This run uses the ASAP7 PDK with modified .lib files. The gates' delay, capacitance and power values were changed, so the results differ from those of the original ASAP7. The other PDK files (.lef, .gds, wire RC) are unchanged.

**config.mk**
```make
export PLATFORM = asap7
export DESIGN_NAME = mxu_seq
export DESIGN_NICKNAME = d
export VERILOG_FILES = /design/src/rtl/tensor_pkg.sv /design/src/rtl/mxu_dot.sv /design/src/rtl/mxu_seq.sv
export SDC_FILE = /design/constraint.sdc
export NUM_CORES = 2
export LEC_CHECK = 0
export BC_NLDM_LIB_FILES = /design/modified/asap7sc7p5t_AO_RVT_FF_nldm_211120.lib /design/modified/asap7sc7p5t_INVBUF_RVT_FF_nldm_220122.lib /design/modified/asap7sc7p5t_OA_RVT_FF_nldm_211120.lib /design/modified/asap7sc7p5t_SIMPLE_RVT_FF_nldm_211120.lib /design/modified/asap7sc7p5t_SEQ_RVT_FF_nldm_220123.lib
export BUFFER_PORTS_ARGS = -buffer_cell BUFx2_ASAP7_75t_R
export CORE_MARGIN = 3
export CORE_UTILIZATION = 42
export CORNER = BC
export DETAILED_ROUTE_END_ITERATION = 8
export PLACE_DENSITY = 0.68
export SYNTH_ARGS = -nofsm -noshare
export SYNTH_HDL_FRONTEND = slang
export SYNTH_SLANG_ARGS = --single-unit
```
**constraint.sdc**
```tcl
# times in ps, capacitances in fF
create_clock -name clk -period 1481 [get_ports clk]
set_input_delay 222.15 -clock clk [delete_from_list [all_inputs] [get_ports clk]]
set_output_delay 222.15 -clock clk [all_outputs]
set_load 2 [all_outputs]
```
**src/rtl/tensor_pkg.sv**
```systemverilog
// Shared types and constants for the tensor datapath: element geometry,
// the matrix-multiply FSM state encoding and an element-slice helper.
package tensor_pkg;

  localparam int DATA_W   = 16;
  localparam int DIM      = 3;
  localparam int IDX_W    = 4;
  localparam int TENSOR_W = DIM * DIM * DATA_W;
  localparam int VEC_W    = DIM * DATA_W;
  localparam int PROD_W   = 2 * DATA_W;
  localparam int SUM_W    = 2 * DATA_W + 2;
  localparam int RC_W     = (DIM > 1) ? $clog2(DIM) : 1;

  localparam logic [IDX_W-1:0] LAST_IDX = IDX_W'(DIM * DIM - 1);
  localparam logic [RC_W-1:0]  LAST_RC  = RC_W'(DIM - 1);

  typedef enum logic [1:0] {
    IDLE,
    COMPUTE,
    DONE
  } mxu_state_e;

  // LSB position of element idx inside a packed vector or tensor.
  function automatic int elem_lsb(input int idx);
    return idx * DATA_W;
  endfunction

endpackage

```
**src/rtl/mxu_dot.sv**
```systemverilog
// Combinational DIM-term signed dot product with optional addend.
// Result reduction: saturating when MXU_SAT_EN is defined, wrapping otherwise.
module mxu_dot
  import tensor_pkg::*;
(
  input  logic [VEC_W-1:0]  row_i,
  input  logic [VEC_W-1:0]  col_i,
  input  logic [DATA_W-1:0] addend_i,
  input  logic              add_en_i,
  output logic [DATA_W-1:0] elem_o
);

  logic [PROD_W-1:0] prod [DIM];
  logic [SUM_W-1:0]  sum;

  for (genvar k = 0; k < DIM; k++) begin : g_prod
    logic [PROD_W-1:0] a_ext;
    logic [PROD_W-1:0] b_ext;
    assign a_ext = {{DATA_W{row_i[k*DATA_W + DATA_W-1]}}, row_i[k*DATA_W +: DATA_W]};
    assign b_ext = {{DATA_W{col_i[k*DATA_W + DATA_W-1]}}, col_i[k*DATA_W +: DATA_W]};
    // Sign-extended operands make the low PROD_W bits the exact signed product.
    assign prod[k] = a_ext * b_ext;
  end

  always_comb begin
    sum = add_en_i ? {{(SUM_W-DATA_W){addend_i[DATA_W-1]}}, addend_i} : '0;
    for (int k = 0; k < DIM; k++) begin
      sum = sum + {{(SUM_W-PROD_W){prod[k][PROD_W-1]}}, prod[k]};
    end
  end

`ifdef MXU_SAT_EN
  localparam logic [DATA_W-1:0] SAT_POS = {1'b0, {(DATA_W-1){1'b1}}};
  localparam logic [DATA_W-1:0] SAT_NEG = {1'b1, {(DATA_W-1){1'b0}}};

  logic fits;
  // The sum is representable when every bit above the result sign agrees with it.
  assign fits   = (&sum[SUM_W-1:DATA_W-1]) | ~(|sum[SUM_W-1:DATA_W-1]);
  assign elem_o = fits ? sum[DATA_W-1:0] : (sum[SUM_W-1] ? SAT_NEG : SAT_POS);
`else
  assign elem_o = DATA_W'(sum);
`endif

endmodule

```
**src/rtl/mxu_seq.sv**
```systemverilog
// Sequential 3x3 signed matrix multiply C = A*B (+ addend), one element per cycle.
// MXU_SAT_EN selects saturating instead of wrapping element reduction.
module mxu_seq
  import tensor_pkg::*;
(
  input  logic                clk,
  input  logic                reset,
  input  logic                start,
  input  logic                accumulate,
  input  logic [TENSOR_W-1:0] a_in,
  input  logic [TENSOR_W-1:0] b_in,
  input  logic [TENSOR_W-1:0] c_in,
  output logic                busy,
  output logic                done,
  output logic [IDX_W-1:0]    elem_idx,
  output logic [TENSOR_W-1:0] mxu_out
);

  mxu_state_e          state_q, state_d;
  logic [IDX_W-1:0]    idx_q, idx_d;
  logic [RC_W-1:0]     row_q, row_d;
  logic [RC_W-1:0]     col_q, col_d;
  logic                acc_q, acc_d;
  logic                done_q, done_d;
  logic [TENSOR_W-1:0] a_q, a_d;
  logic [TENSOR_W-1:0] b_q, b_d;
  logic [TENSOR_W-1:0] c_q, c_d;
  logic [TENSOR_W-1:0] res_q, res_d;
  logic [TENSOR_W-1:0] out_q, out_d;

  logic [VEC_W-1:0]    row_vec;
  logic [VEC_W-1:0]    col_vec;
  logic [DATA_W-1:0]   addend;
  logic [DATA_W-1:0]   dot_elem;

  // Route row r of A and column c of B into the single dot-product unit.
  always_comb begin
    row_vec = '0;
    col_vec = '0;
    for (int k = 0; k < DIM; k++) begin
      row_vec[elem_lsb(k) +: DATA_W] = a_q[elem_lsb(int'(row_q) * DIM + k) +: DATA_W];
      col_vec[elem_lsb(k) +: DATA_W] = b_q[elem_lsb(k * DIM + int'(col_q)) +: DATA_W];
    end
  end

  assign addend = c_q[elem_lsb(int'(idx_q)) +: DATA_W];

  mxu_dot u_dot (
    .row_i    (row_vec),
    .col_i    (col_vec),
    .addend_i (addend),
    .add_en_i (acc_q),
    .elem_o   (dot_elem)
  );

  always_comb begin
    // NOTE: every variable gets a default before the case, so no path can infer a latch.
    state_d = state_q;
    idx_d   = idx_q;
    row_d   = row_q;
    col_d   = col_q;
    acc_d   = acc_q;
    a_d     = a_q;
    b_d     = b_q;
    c_d     = c_q;
    res_d   = res_q;
    out_d   = out_q;
    done_d  = 1'b0;

    unique case (state_q)
      IDLE: begin
        if (start) begin
          a_d     = a_in;
          b_d     = b_in;
          c_d     = c_in;
          acc_d   = accumulate;
          idx_d   = '0;
          row_d   = '0;
          col_d   = '0;
          state_d = COMPUTE;
        end
      end
      COMPUTE: begin
        res_d[elem_lsb(int'(idx_q)) +: DATA_W] = dot_elem;
        if (idx_q == LAST_IDX) begin
          state_d = DONE;
        end else begin
          idx_d = idx_q + IDX_W'(1);
          if (col_q == LAST_RC) begin
            col_d = '0;
            row_d = row_q + RC_W'(1);
          end else begin
            col_d = col_q + RC_W'(1);
          end
        end
      end
      DONE: begin
        out_d   = res_q;
        done_d  = 1'b1;
        state_d = IDLE;
      end
      default: state_d = IDLE;
    endcase
  end

  // NOTE: operand and result registers are reset too, so a post-reset read of mxu_out is zero.
  always_ff @(posedge clk or negedge reset) begin
    if (!reset) begin
      state_q <= IDLE;
      idx_q   <= '0;
      row_q   <= '0;
      col_q   <= '0;
      acc_q   <= 1'b0;
      done_q  <= 1'b0;
      a_q     <= '0;
      b_q     <= '0;
      c_q     <= '0;
      res_q   <= '0;
      out_q   <= '0;
    end else begin
      // NOTE: non-blocking assignments so all registers update from the same pre-edge values.
      state_q <= state_d;
      idx_q   <= idx_d;
      row_q   <= row_d;
      col_q   <= col_d;
      acc_q   <= acc_d;
      done_q  <= done_d;
      a_q     <= a_d;
      b_q     <= b_d;
      c_q     <= c_d;
      res_q   <= res_d;
      out_q   <= out_d;
    end
  end

  assign busy     = (state_q != IDLE);
  assign done     = done_q;
  assign elem_idx = (state_q == COMPUTE) ? idx_q : '0;
  assign mxu_out  = out_q;

endmodule

```
**asap7_excerpts/config.mk**
```make
# Some lines of asap7/config.mk
# The design's config.mk overrides what is set with ?=.
export DONT_USE_CELLS          = *x1p*_ASAP7* *xp*_ASAP7*
export DONT_USE_CELLS          += SDF* ICG*
export MIN_ROUTING_LAYER       ?= M2
export MIN_CLK_ROUTING_LAYER   ?= M4
export MAX_ROUTING_LAYER       ?= M7
```
**asap7_excerpts/tech.lef**
```lef
# Some lines of asap7/lef/asap7_tech_1x_201209.lef
LAYER M2
  TYPE ROUTING ;
  DIRECTION HORIZONTAL ;
  WIDTH 0.018 ;
  PITCH 0.045 0.036 ;
END M2
LAYER M3
  TYPE ROUTING ;
  DIRECTION VERTICAL ;
  PITCH 0.036 ;
  WIDTH 0.018 ;
END M3
LAYER M4
  TYPE ROUTING ;
  DIRECTION HORIZONTAL ;
  PITCH 0.048 ;
  WIDTH 0.024 ;
END M4
LAYER M5
  TYPE ROUTING ;
  DIRECTION VERTICAL ;
  PITCH 0.048 ;
  WIDTH 0.024 ;
END M5
LAYER M6
  TYPE ROUTING ;
  DIRECTION HORIZONTAL ;
  PITCH 0.064 ;
  WIDTH 0.032 ;
END M6
LAYER M7
  TYPE ROUTING ;
  DIRECTION VERTICAL ;
  PITCH 0.064 ;
  WIDTH 0.032 ;
  TYPE ROUTING ;
  DIRECTION VERTICAL ;
END M7
# Some lines of asap7/lef/asap7sc7p5t_28_R_1x_220121a.lef
SITE asap7sc7p5t
  CLASS CORE ;
  SIZE 0.054 BY 0.270 ;
END asap7sc7p5t
```
**asap7_excerpts/setRC.tcl**
```tcl
# Some lines of asap7/setRC.tcl
# Resistance in kohm and capacitance in fF, per um of wire. Final timing uses extracted values instead.
set_layer_rc -layer M2 -resistance 4.62311E-02 -capacitance 1.84542E-01
set_layer_rc -layer M3 -resistance 3.63251E-02 -capacitance 1.53955E-01
set_layer_rc -layer M4 -resistance 2.03083E-02 -capacitance 1.89434E-01
set_layer_rc -layer M5 -resistance 1.93005E-02 -capacitance 1.71593E-01
set_layer_rc -layer M6 -resistance 1.18619E-02 -capacitance 1.76146E-01
set_layer_rc -layer M7 -resistance 1.25311E-02 -capacitance 1.47030E-01
set_wire_rc -signal -resistance 3.23151E-02 -capacitance 1.73323E-01
set_wire_rc -clock -resistance 5.13971E-02 -capacitance 1.44549E-01
```
**asap7_excerpts/modified/cells.lib**
```liberty
/* Modified .lib (not the original ASAP7 values) */
/* An excerpt, not the whole library; the values are the modified ones that the flow read. It holds,
   for a selection of cell families, the type with the most instances after synthesis. Some cells of
   the worst setup path after synthesis are included. Delay tables are given for some arcs of that
   path, cut to the rows and columns near its slews and loads. Further tables are examples, with
   their first few index points only. All files have the units and conditions of the first.
   Everything else is left out. */
/* /design/modified/asap7sc7p5t_AO_RVT_FF_nldm_211120.lib (modified) */
library (asap7sc7p5t_AO_RVT_FF_nldm_211120) {
  delay_model : table_lookup;
  capacitive_load_unit (1,ff);
  leakage_power_unit : "1pW";
  time_unit : "1ps";
  voltage_unit : "1V";
  nom_voltage : 0.77;
  lu_table_template (delay_template_7x7_x1) {
    variable_1 : input_net_transition;
    variable_2 : total_output_net_capacitance;
  }
  cell (AO21x1_ASAP7_75t_R) {
    area : 0.08748;
    leakage_power () {
      value : 95.9577;
    }
    pin (Y) {
      direction : output;
      function : "(A1 * A2) + (B)";
    }
    pin (A1) {
      direction : input;
      capacitance : 0.613808;
    }
    pin (A2) {
      direction : input;
      capacitance : 0.627831;
    }
    pin (B) {
      direction : input;
      capacitance : 0.628118;
    }
  }
  cell (AO31x2_ASAP7_75t_R) {
    area : 0.23328;
    pin (Y) {
      direction : output;
      function : "(A1 * A2 * A3) + (B)";
      timing () {
        related_pin : "A2";
        timing_sense : positive_unate;
        timing_type : combinational;
        cell_rise (delay_template_7x7_x1) {
          index_1 ("40, 80");
          index_2 ("1.44, 2.88");
          values ( \
            "28.947, 32.4591", \
            "34.4315, 37.9987" \
          );
        }
      }
    }
    pin (A1) {
      direction : input;
      capacitance : 1.22424;
    }
    pin (A2) {
      direction : input;
      capacitance : 1.14609;
    }
    pin (A3) {
      direction : input;
      capacitance : 1.13612;
    }
    pin (B) {
      direction : input;
      capacitance : 0.986011;
    }
  }
}
/* /design/modified/asap7sc7p5t_INVBUF_RVT_FF_nldm_220122.lib (modified) */
library (asap7sc7p5t_INVBUF_RVT_FF_nldm_211120) {
  lu_table_template (delay_template_7x7_x1) {
    variable_1 : input_net_transition;
    variable_2 : total_output_net_capacitance;
  }
  cell (BUFx2_ASAP7_75t_R) {
    area : 0.0729;
    leakage_power () {
      value : 109.593;
    }
    pin (Y) {
      direction : output;
      function : "A";
    }
    pin (A) {
      direction : input;
      capacitance : 0.519338;
    }
  }
  cell (BUFx6f_ASAP7_75t_R) {
    area : 0.1458;
    pin (Y) {
      direction : output;
      function : "A";
      timing () {
        related_pin : "A";
        timing_sense : positive_unate;
        timing_type : combinational;
        cell_fall (delay_template_7x7_x1) {
          index_1 ("5, 10, 20");
          index_2 ("2.88, 5.76, 11.52, 23.04");
          values ( \
            "12.1286, 13.8247, 16.675, 21.7314", \
            "13.8997, 15.5835, 18.4548, 23.501", \
            "17.0982, 18.8081, 21.6268, 26.6702" \
          );
        }
      }
    }
    pin (A) {
      direction : input;
      capacitance : 1.19984;
    }
  }
  cell (INVx1_ASAP7_75t_R) {
    area : 0.04374;
    leakage_power () {
      value : 44.6842;
    }
    pin (Y) {
      direction : output;
      function : "!A";
      timing () {
        related_pin : "A";
        timing_sense : negative_unate;
        timing_type : combinational;
        cell_rise (delay_template_7x7_x1) {
          index_1 ("5, 10, 20");
          index_2 ("0.72, 1.44");
          values ( \
            "4.99362, 6.89237", \
            "6.41468, 8.50924", \
            "8.42575, 11.208" \
          );
        }
      }
    }
    pin (A) {
      direction : input;
      capacitance : 0.526461;
    }
  }
}
/* /design/modified/asap7sc7p5t_OA_RVT_FF_nldm_211120.lib (modified) */
library (asap7sc7p5t_OA_RVT_FF_nldm_211120) {
  lu_table_template (delay_template_7x7_x1) {
    variable_1 : input_net_transition;
    variable_2 : total_output_net_capacitance;
  }
  cell (OA211x2_ASAP7_75t_R) {
    area : 0.11664;
    pin (Y) {
      direction : output;
      function : "(A1 * B * C) + (A2 * B * C)";
      timing () {
        related_pin : "A2";
        timing_sense : positive_unate;
        timing_type : combinational;
        cell_fall (delay_template_7x7_x1) {
          index_1 ("10, 20");
          index_2 ("1.44, 2.88");
          values ( \
            "26.1488, 29.2414", \
            "29.5445, 32.6374" \
          );
        }
      }
    }
    pin (A1) {
      direction : input;
      capacitance : 0.487049;
    }
    pin (A2) {
      direction : input;
      capacitance : 0.513377;
    }
    pin (B) {
      direction : input;
      capacitance : 0.393315;
    }
    pin (C) {
      direction : input;
      capacitance : 0.402535;
    }
  }
  cell (OA21x2_ASAP7_75t_R) {
    area : 0.10206;
    leakage_power () {
      value : 138.52;
    }
    pin (Y) {
      direction : output;
      function : "(A1 * B) + (A2 * B)";
    }
    pin (A1) {
      direction : input;
      capacitance : 0.556521;
    }
    pin (A2) {
      direction : input;
      capacitance : 0.583641;
    }
    pin (B) {
      direction : input;
      capacitance : 0.572689;
    }
  }
}
/* /design/modified/asap7sc7p5t_SIMPLE_RVT_FF_nldm_211120.lib (modified) */
library (asap7sc7p5t_SIMPLE_RVT_FF_nldm_250407) {
  lu_table_template (delay_template_7x7) {
    variable_1 : input_net_transition;
    variable_2 : total_output_net_capacitance;
  }
  power_lut_template (power_template_7x7) {
    variable_1 : input_transition_time;
    variable_2 : total_output_net_capacitance;
  }
  cell (AND2x2_ASAP7_75t_R) {
    area : 0.08748;
    cell_leakage_power : 108.754;
    leakage_power () {
      value : 108.754;
    }
    pin (Y) {
      direction : output;
      function : "(A * B)";
      internal_power () {
        related_pin : "B";
        rise_power (power_template_7x7) {
          index_1 ("5, 10");
          index_2 ("1.44, 2.88");
          values ( \
            "0.646771, 0.668369", \
            "0.636991, 0.65587" \
          );
        }
      }
    }
    pin (A) {
      direction : input;
      capacitance : 0.531595;
    }
    pin (B) {
      direction : input;
      capacitance : 0.54239;
    }
  }
  cell (AND3x1_ASAP7_75t_R) {
    area : 0.08748;
    pin (Y) {
      direction : output;
      function : "(A * B * C)";
      timing () {
        related_pin : "C";
        timing_sense : positive_unate;
        timing_type : combinational;
        cell_rise (delay_template_7x7) {
          index_1 ("10, 20");
          index_2 ("1.44, 2.88");
          values ( \
            "26.7296, 32.5652", \
            "28.3112, 34.1624" \
          );
        }
      }
    }
    pin (A) {
      direction : input;
      capacitance : 0.614123;
    }
    pin (B) {
      direction : input;
      capacitance : 0.5757;
    }
    pin (C) {
      direction : input;
      capacitance : 0.606692;
    }
  }
  cell (FAx1_ASAP7_75t_R) {
    area : 0.20412;
    cell_leakage_power : 123.615;
    leakage_power () {
      value : 123.615;
    }
    pin (CON) {
      direction : output;
      function : "(!A * !B) + (!A * !CI) + (!B * !CI)";
      internal_power () {
        related_pin : "CI";
        rise_power (power_template_7x7) {
          index_1 ("5, 10, 20");
          index_2 ("0.72, 1.44");
          values ( \
            "0.958453, 0.965054", \
            "0.944348, 0.9547", \
            "0.922155, 0.937252" \
          );
        }
      }
    }
    pin (SN) {
      direction : output;
      function : "(A * B * !CI) + (A * !B * CI) + (!A * B * CI) + (!A * !B * !CI)";
      timing () {
        related_pin : "B";
        timing_sense : non_unate;
        timing_type : combinational;
        cell_fall (delay_template_7x7) {
          index_1 ("10, 20, 40");
          index_2 ("1.44, 2.88");
          values ( \
            "29.63, 44.1576", \
            "32.0161, 46.5864", \
            "36.8565, 51.6301" \
          );
        }
      }
    }
    pin (A) {
      direction : input;
      capacitance : 1.90025;
    }
    pin (B) {
      direction : input;
      capacitance : 2.08504;
    }
    pin (CI) {
      direction : input;
      capacitance : 1.5357;
    }
  }
  cell (NAND2x1_ASAP7_75t_R) {
    area : 0.08748;
    cell_leakage_power : 129.981;
    leakage_power () {
      value : 129.981;
    }
    pin (Y) {
      direction : output;
      function : "(!A) + (!B)";
    }
    pin (A) {
      direction : input;
      capacitance : 1.00345;
    }
    pin (B) {
      direction : input;
      capacitance : 1.00491;
    }
  }
  cell (NAND3x2_ASAP7_75t_R) {
    area : 0.2916;
    pin (Y) {
      direction : output;
      function : "(!A) + (!B) + (!C)";
      timing () {
        related_pin : "B";
        timing_sense : negative_unate;
        timing_type : combinational;
        cell_rise (delay_template_7x7) {
          index_1 ("5, 10, 20");
          index_2 ("5.76, 11.52");
          values ( \
            "22.7462, 34.1808", \
            "25.0943, 36.6004", \
            "29.9925, 41.5325" \
          );
        }
      }
    }
    pin (A) {
      direction : input;
      capacitance : 2.68872;
    }
    pin (B) {
      direction : input;
      capacitance : 2.62347;
    }
    pin (C) {
      direction : input;
      capacitance : 2.43409;
    }
  }
  cell (NOR2x1_ASAP7_75t_R) {
    area : 0.08748;
    cell_leakage_power : 58.2586;
    leakage_power () {
      value : 58.2586;
    }
    pin (Y) {
      direction : output;
      function : "(!A * !B)";
    }
    pin (A) {
      direction : input;
      capacitance : 0.806186;
    }
    pin (B) {
      direction : input;
      capacitance : 0.817101;
    }
  }
  cell (NOR3x1_ASAP7_75t_R) {
    area : 0.16038;
    pin (Y) {
      direction : output;
      function : "(!A * !B * !C)";
      timing () {
        related_pin : "C";
        timing_sense : negative_unate;
        timing_type : combinational;
        cell_fall (delay_template_7x7) {
          index_1 ("5, 10, 20");
          index_2 ("1.44, 2.88");
          values ( \
            "16.2098, 21.3199", \
            "18.3608, 23.4943", \
            "22.7901, 27.9985" \
          );
        }
      }
    }
    pin (A) {
      direction : input;
      capacitance : 1.06207;
    }
    pin (B) {
      direction : input;
      capacitance : 1.0334;
    }
    pin (C) {
      direction : input;
      capacitance : 1.00433;
    }
  }
  cell (OR2x2_ASAP7_75t_R) {
    area : 0.08748;
    cell_leakage_power : 102.527;
    leakage_power () {
      value : 102.527;
    }
    pin (Y) {
      direction : output;
      function : "(A) + (B)";
    }
    pin (A) {
      direction : input;
      capacitance : 0.551154;
    }
    pin (B) {
      direction : input;
      capacitance : 0.54916;
    }
  }
  cell (OR3x1_ASAP7_75t_R) {
    area : 0.08748;
    pin (Y) {
      direction : output;
      function : "(A) + (B) + (C)";
      timing () {
        related_pin : "B";
        timing_sense : positive_unate;
        timing_type : combinational;
        cell_fall (delay_template_7x7) {
          index_1 ("5, 10, 20, 40");
          index_2 ("1.44, 2.88");
          values ( \
            "19.6033, 23.4357", \
            "20.5493, 24.3771", \
            "22.5275, 26.3634", \
            "25.7646, 29.7262" \
          );
        }
      }
    }
    pin (A) {
      direction : input;
      capacitance : 0.627547;
    }
    pin (B) {
      direction : input;
      capacitance : 0.58866;
    }
    pin (C) {
      direction : input;
      capacitance : 0.620417;
    }
  }
  cell (TIEHIx1_ASAP7_75t_R) {
    area : 0.04374;
    cell_leakage_power : 1.45294;
    leakage_power () {
      value : 1.45294;
    }
    pin (H) {
      direction : output;
      function : "1";
    }
  }
  cell (XNOR2x2_ASAP7_75t_R) {
    area : 0.16038;
    cell_leakage_power : 158.996;
    leakage_power () {
      value : 158.996;
    }
    pin (Y) {
      direction : output;
      function : "(A * B) + (!A * !B)";
    }
    pin (A) {
      direction : input;
      capacitance : 0.909082;
    }
    pin (B) {
      direction : input;
      capacitance : 0.852046;
    }
  }
  cell (XOR2x2_ASAP7_75t_R) {
    area : 0.16038;
    pin (Y) {
      direction : output;
      function : "(A * !B) + (!A * B)";
      timing () {
        related_pin : "A";
        timing_sense : non_unate;
        timing_type : combinational;
        cell_rise (delay_template_7x7) {
          index_1 ("10, 20, 40, 80");
          index_2 ("1.44, 2.88");
          values ( \
            "31.7015, 35.0429", \
            "34.9945, 38.3386", \
            "39.8635, 43.1813", \
            "47.0054, 50.3321" \
          );
        }
      }
    }
    pin (A) {
      direction : input;
      capacitance : 0.836494;
    }
    pin (B) {
      direction : input;
      capacitance : 0.908662;
    }
  }
}
/* /design/modified/asap7sc7p5t_SEQ_RVT_FF_nldm_220123.lib (modified) */
library (asap7sc7p5t_SEQ_RVT_FF_nldm_220123) {
  lu_table_template (delay_template_7x7) {
    variable_1 : input_net_transition;
    variable_2 : total_output_net_capacitance;
  }
  power_lut_template (passive_power_template_7x1) {
    variable_1 : input_transition_time;
  }
  cell (DFFASRHQNx1_ASAP7_75t_R) {
    area : 0.37908;
    leakage_power () {
      value : 190.671;
    }
    pin (QN) {
      direction : output;
      function : "IQN";
      timing () {
        related_pin : "CLK";
        timing_sense : non_unate;
        timing_type : rising_edge;
        cell_fall (delay_template_7x7) {
          index_1 ("5, 10");
          index_2 ("0.72, 1.44, 2.88");
          values ( \
            "38.3485, 42.4627, 49.0944", \
            "39.9573, 44.0768, 50.7092" \
          );
        }
      }
    }
    pin (CLK) {
      direction : input;
      capacitance : 0.377364;
      internal_power () {
        when : "(!D * !RESETN * !SETN * !QN)";
        rise_power (passive_power_template_7x1) {
          index_1 ("5, 10, 20");
          values ( \
            "0.431505, 0.425261, 0.419214" \
          );
        }
      }
    }
    pin (D) {
      direction : input;
      capacitance : 0.467572;
    }
    pin (RESETN) {
      direction : input;
      capacitance : 0.602182;
    }
    pin (SETN) {
      direction : input;
      capacitance : 0.873345;
    }
    ff (IQN,IQNN) {
      clear : "!SETN";
      clocked_on : "CLK";
      next_state : "!D";
      preset : "!RESETN";
    }
  }
}
```
The following results are with the modified .lib, not the original.
* Use of the excerpt's cells after synthesis
** Cells by type
- INVx1 :: count 793, area of all instances 34.686 um^2
- DFFASRHQNx1 :: count 732, area of all instances 277.487 um^2
- AND2x2 :: count 558, area of all instances 48.814 um^2
- AO21x1 :: count 494, area of all instances 43.215 um^2
- NAND2x1 :: count 485, area of all instances 42.428 um^2
- NOR2x1 :: count 339, area of all instances 29.656 um^2
- FAx1 :: count 288, area of all instances 58.787 um^2
- BUFx2 :: count 269, area of all instances 19.610 um^2
- OA21x2 :: count 253, area of all instances 25.821 um^2
- OA211x2 :: count 172, area of all instances 20.062 um^2
- XNOR2x2 :: count 149, area of all instances 23.897 um^2
- AND3x1 :: count 108, area of all instances 9.448 um^2
- XOR2x2 :: count 84, area of all instances 13.472 um^2
- OR2x2 :: count 78, area of all instances 6.823 um^2
- OR3x1 :: count 48, area of all instances 4.199 um^2
- BUFx6f :: count 12, area of all instances 1.750 um^2
- AO31x2 :: count 9, area of all instances 2.100 um^2
- NAND3x2 :: count 1, area of all instances 0.292 um^2
- NOR3x1 :: count 1, area of all instances 0.160 um^2
- TIEHIx1 :: count 1, area of all instances 0.044 um^2
- types not in the excerpt (28) :: count 249, area of all instances 34.715 um^2
- all cells :: count 5123, area of all instances 697.463 um^2

* Cell delays on the worst setup path before layout
OpenSTA, ideal clock, no wires.
** Launch
- Path type :: register to register
- Launch clock arrival :: 0.0 ps
** Arc by arc
- DFFASRHQNx1 :: pins CLK -> QN, transitions rise -> fall, input transition 0.0 ps, load capacitance 1.20 fF, cell delay 39.5 ps
- BUFx6f :: pins A -> Y, transitions fall -> fall, input transition 18.3 ps, load capacitance 4.63 fF, cell delay 17.6 ps
- BUFx6f :: pins A -> Y, transitions fall -> fall, input transition 8.0 ps, load capacitance 6.95 fF, cell delay 15.5 ps
- BUFx6f :: pins A -> Y, transitions fall -> fall, input transition 9.7 ps, load capacitance 9.18 fF, cell delay 17.2 ps
- BUFx3 :: pins A -> Y, transitions fall -> fall, input transition 11.7 ps, load capacitance 5.78 fF, cell delay 19.4 ps
- OA211x2 :: pins A2 -> Y, transitions fall -> fall, input transition 13.4 ps, load capacitance 0.63 fF, cell delay 25.5 ps
- AO21x2 :: pins B -> Y, transitions fall -> fall, input transition 10.2 ps, load capacitance 5.40 fF, cell delay 34.4 ps
- BUFx2 :: pins A -> Y, transitions fall -> fall, input transition 23.8 ps, load capacitance 6.46 fF, cell delay 27.0 ps
- NAND2x1 :: pins A -> Y, transitions fall -> rise, input transition 20.0 ps, load capacitance 1.53 fF, cell delay 21.8 ps
- FAx1 :: pins CI -> SN, transitions rise -> fall, input transition 24.7 ps, load capacitance 2.76 fF, cell delay 46.9 ps
- XOR2x2 :: pins A -> Y, transitions fall -> rise, input transition 37.8 ps, load capacitance 2.08 fF, cell delay 40.8 ps
- FAx1 :: pins B -> SN, transitions rise -> fall, input transition 14.6 ps, load capacitance 2.09 fF, cell delay 37.2 ps
- (+9 left out)
- FAx1 :: pins A -> SN, transitions fall -> fall, input transition 13.2 ps, load capacitance 1.90 fF, cell delay 35.5 ps
- FAx1 :: pins A -> CON, transitions fall -> rise, input transition 29.2 ps, load capacitance 0.90 fF, cell delay 16.7 ps
- XNOR2x2 :: pins A -> Y, transitions rise -> fall, input transition 23.8 ps, load capacitance 0.77 fF, cell delay 35.1 ps
- XNOR2x2 :: pins B -> Y, transitions fall -> rise, input transition 9.0 ps, load capacitance 1.84 fF, cell delay 28.0 ps
- AND3x1 :: pins C -> Y, transitions rise -> rise, input transition 12.8 ps, load capacitance 1.55 fF, cell delay 27.6 ps
- NOR3x1 :: pins C -> Y, transitions rise -> fall, input transition 19.0 ps, load capacitance 1.45 fF, cell delay 22.4 ps
- OA211x2 :: pins A1 -> Y, transitions fall -> fall, input transition 25.3 ps, load capacitance 1.69 fF, cell delay 30.1 ps
- OR3x1 :: pins B -> Y, transitions fall -> fall, input transition 13.3 ps, load capacitance 1.84 fF, cell delay 22.3 ps
- AND3x2 :: pins A -> Y, transitions fall -> fall, input transition 13.1 ps, load capacitance 1.73 fF, cell delay 19.7 ps
- OR3x2 :: pins A -> Y, transitions fall -> fall, input transition 9.9 ps, load capacitance 3.15 fF, cell delay 24.5 ps
- NAND3x2 :: pins B -> Y, transitions fall -> rise, input transition 13.1 ps, load capacitance 10.29 fF, cell delay 35.7 ps
- AO31x2 :: pins A2 -> Y, transitions rise -> rise, input transition 62.4 ps, load capacitance 0.47 fF, cell delay 29.6 ps
** End of the path
- Arrival :: 856.9 ps
- Required time :: 1465.3 ps
- Slack :: 608.5 ps

The following results are with the modified .lib, not the original.
==> results.md <==
* Status: complete, no violations
* Seq cells post-synth at 732
* Period utilisation layout at 0.769
* Tightest Hold Check Type: flip-flop to flip-flop
* Synth cell types at 48
* Die W at 46.8 um
* Hold depth at 1
* Rows at 150
* # hold bufs at CTS at 0
* Slowest-stage cell, CP: DFFASRHQNx1
* Actual slew at the worst max-slew pin at about 260 ps
* Ranking of synthesized cells by area: DFFASRHQNx1 (40%), FAx1 (8.4%), AND2x2 (7.0%)
* Slew HR at 0.181
* Max-cap violation count at 0
* Vias at between 40000 and 50000
* Critical path class: flip-flop to flip-flop
* CTS root buffer: BUFx8
* Synth cell count leaders: INVx1 (793), DFFASRHQNx1 (732), AND2x2 (558)
* RSZ-0062 raised after global routing: no
* Post-route cell area at 781 um2
* Clock tree buffer depth at 3
* Placement Cell Area at around 760 um2
* Vias in the first global route at 42400
* Largest net degree at the start of global routing at about 130
* Share of cells above drive strength 1 at 0.330
* Die area at ~2200 um2
* P&R area growth vs syn at 12.0%
* Initial Util at 0.423
* Skew-Pair Late Insertion Delay at approximately 85 ps
* Cts bufs inserted at between 40 and 50
* Drt pass-1 iters at 4
* XOR/XNOR Fraction of Synth Area at 0.0591
* Post-synth ARST share at 1.00
* Reg clk slew, reported paths at ~15 ps
* Post-CTS setup buffer count at 0
* Combinational family with the most area after synthesis: simple AND/OR/NAND/NOR gates
* DRT iter0 DRCs at 1553
* Mapped Avg Cell Area at around 0.14 um2
* Cell Area, Synth at roughly 700 um2
* Most common cell on crit path: FAx1
* Final nets at 6930
* Core area at around 1600 um2
* Sum of negative setup slack at 0 ps
* Data required, critical path at about 1500 ps
* Clock period minus worst slack at 1139 ps
* Routability Congestion at 0.633
* Area share of and/or/nand/nor cells after synthesis at 0.207
* Crit path launch: col_q[0]
* Post-synthesis compound-gate area fraction at 0.162
* Clock skew at 13.0 ps
* Clk sinks at around 730
* Final Max Slew Viols at 0
* Fin. Hold Viols at 0
* TritonCTS clock tree: done
* Dpl hpwl at between 15000 and 20000 um
* FF-to-FF path depth at 29
* CP Capture Type: flip-flop
* Post-route ant nets at 0
* Adder-Cell Fraction of Synth Area at 0.0894
* Mapped Cells at 5123
* Resize count post-CTS at 0
* Die Y at 46.8 um
* Final setup violation count at 0
* Vias per cell at 7.38
* Diodes inserted at 0
* Post-synth top area cell: DFFASRHQNx1
* All-Layer GR Usage at 0.104
* Startpoint type of the worst setup path: flip-flop
* Max frequency at 0.878 GHz
* Residual DRC at 0
* Sequential element share of the synthesized area at 0.398
* Crit Path Max Fanout at between 70 and 80
* Top-count cell post-synth: INVx1
* Top_reg_cell synth: DFFASRHQNx1
* CTS H-Tree Depth at 2
* WP data arrival at 1199 ps
* First-pass GRT wire length at ~28000 um
* PortBufs at about 590
* Yosys top cell area share at 0.398
* Grt total ovfl at 0
* Worst path max stage delay at roughly 100 ps
* DRT Wirelength at approximately 20000 um
* I/O pins at 586
* Reg2reg start: col_q[0]
* Drt wl/cell at between 2 and 3 um
* Worst hold start: res_q[37]
* Synth Warn # at 1
[critical path, delay by kind of cell (launching register included)]
family          cells  cell delay [ps]
compound gates      5              185
xor+xnor            3              109
fa+ha+maj           9              303
buf+inv             5               94
flops               1              105
simple gates        7              241
[final timing paths]
path	slack, ps	to
setup reg to reg	342	res_q[95]
setup / recovery	342	res_q[95]
hold / removal	41	res_q[37]
hold reg to reg	41	res_q[37]
max in group asynchronous	1069	c_q[91]
min in group asynchronous	159	mxu_out[44]
[cell usage in the layout (no fill, tap or decap), types with 149 or more instances in the layout]
cell type      n
BUFx2        590
NOR2x1       339
AND2x2       557
DFFASRHQNx1  732
NAND2x1      485
INVx1        793
AO21x1       494
OA21x2       253
FAx1         288
XNOR2x2      149
OA211x2      172
TIEHIx1      732
[sequential cells by signal, summed over array words and instances (netlist names)]
name     cells
idx_q        4
mxu_out    144
acc_q        1
state_q      2
a_q        144
b_q        144
row_q        2
c_q        144
col_q        2
res_q      144
done         1
[cells by family (layout without fill, tap and decap cells)]
| family | after synthesis | count (layout) |
|---|---|---|
| simple gates | 1641 | 1641 |
| buf+inv | 1101 | 1484 |
| xor+xnor | 255 | 255 |
| compound gates | 1078 | 1078 |
| flops | 732 | 732 |
| fa+ha+maj | 315 | 315 |
| other cells | 1 | 732 |
[area by class of cell]
class,count,area [um2]
Fill cell,8330,868
Multi-Input combinational cell,3289,361
Sequential cell,732,277
Timing Repair Buffer,614,46.3
Inverter,796,34.9
Tie cell,732,32.0
Clock buffer,59,14.8
Tap cell,376,11.0
Clock inverter,15,3.31
[per-layer routing]
metal	vias up	track usage	wire length (um)
M1	16700	-	-
M3	3602	0.195	8850
M4	482	0.0446	2820
M6	0	0	1
M2	28000	0.236	6740
M7	-	0	0
M5	8	0.0366	1140
[per-stage QoR]
step | instances | hold slack [ps] | utilization | setup WS [ps]
floorplan | 5854 | 39.4 | - | 608
global placement | 6537 | 40.5 | 0.462 | 409
detailed placement | 6537 | 40.7 | 0.462 | 407
CTS | 6611 | 41.0 | 0.473 | 397
global route | 6613 | 42.4 | 0.474 | 331
finish | 6613 | 40.8 | 0.474 | 342
Power is not shown: default switching activity piles up to over one toggle a cycle in this logic, so the estimate is an artifact.
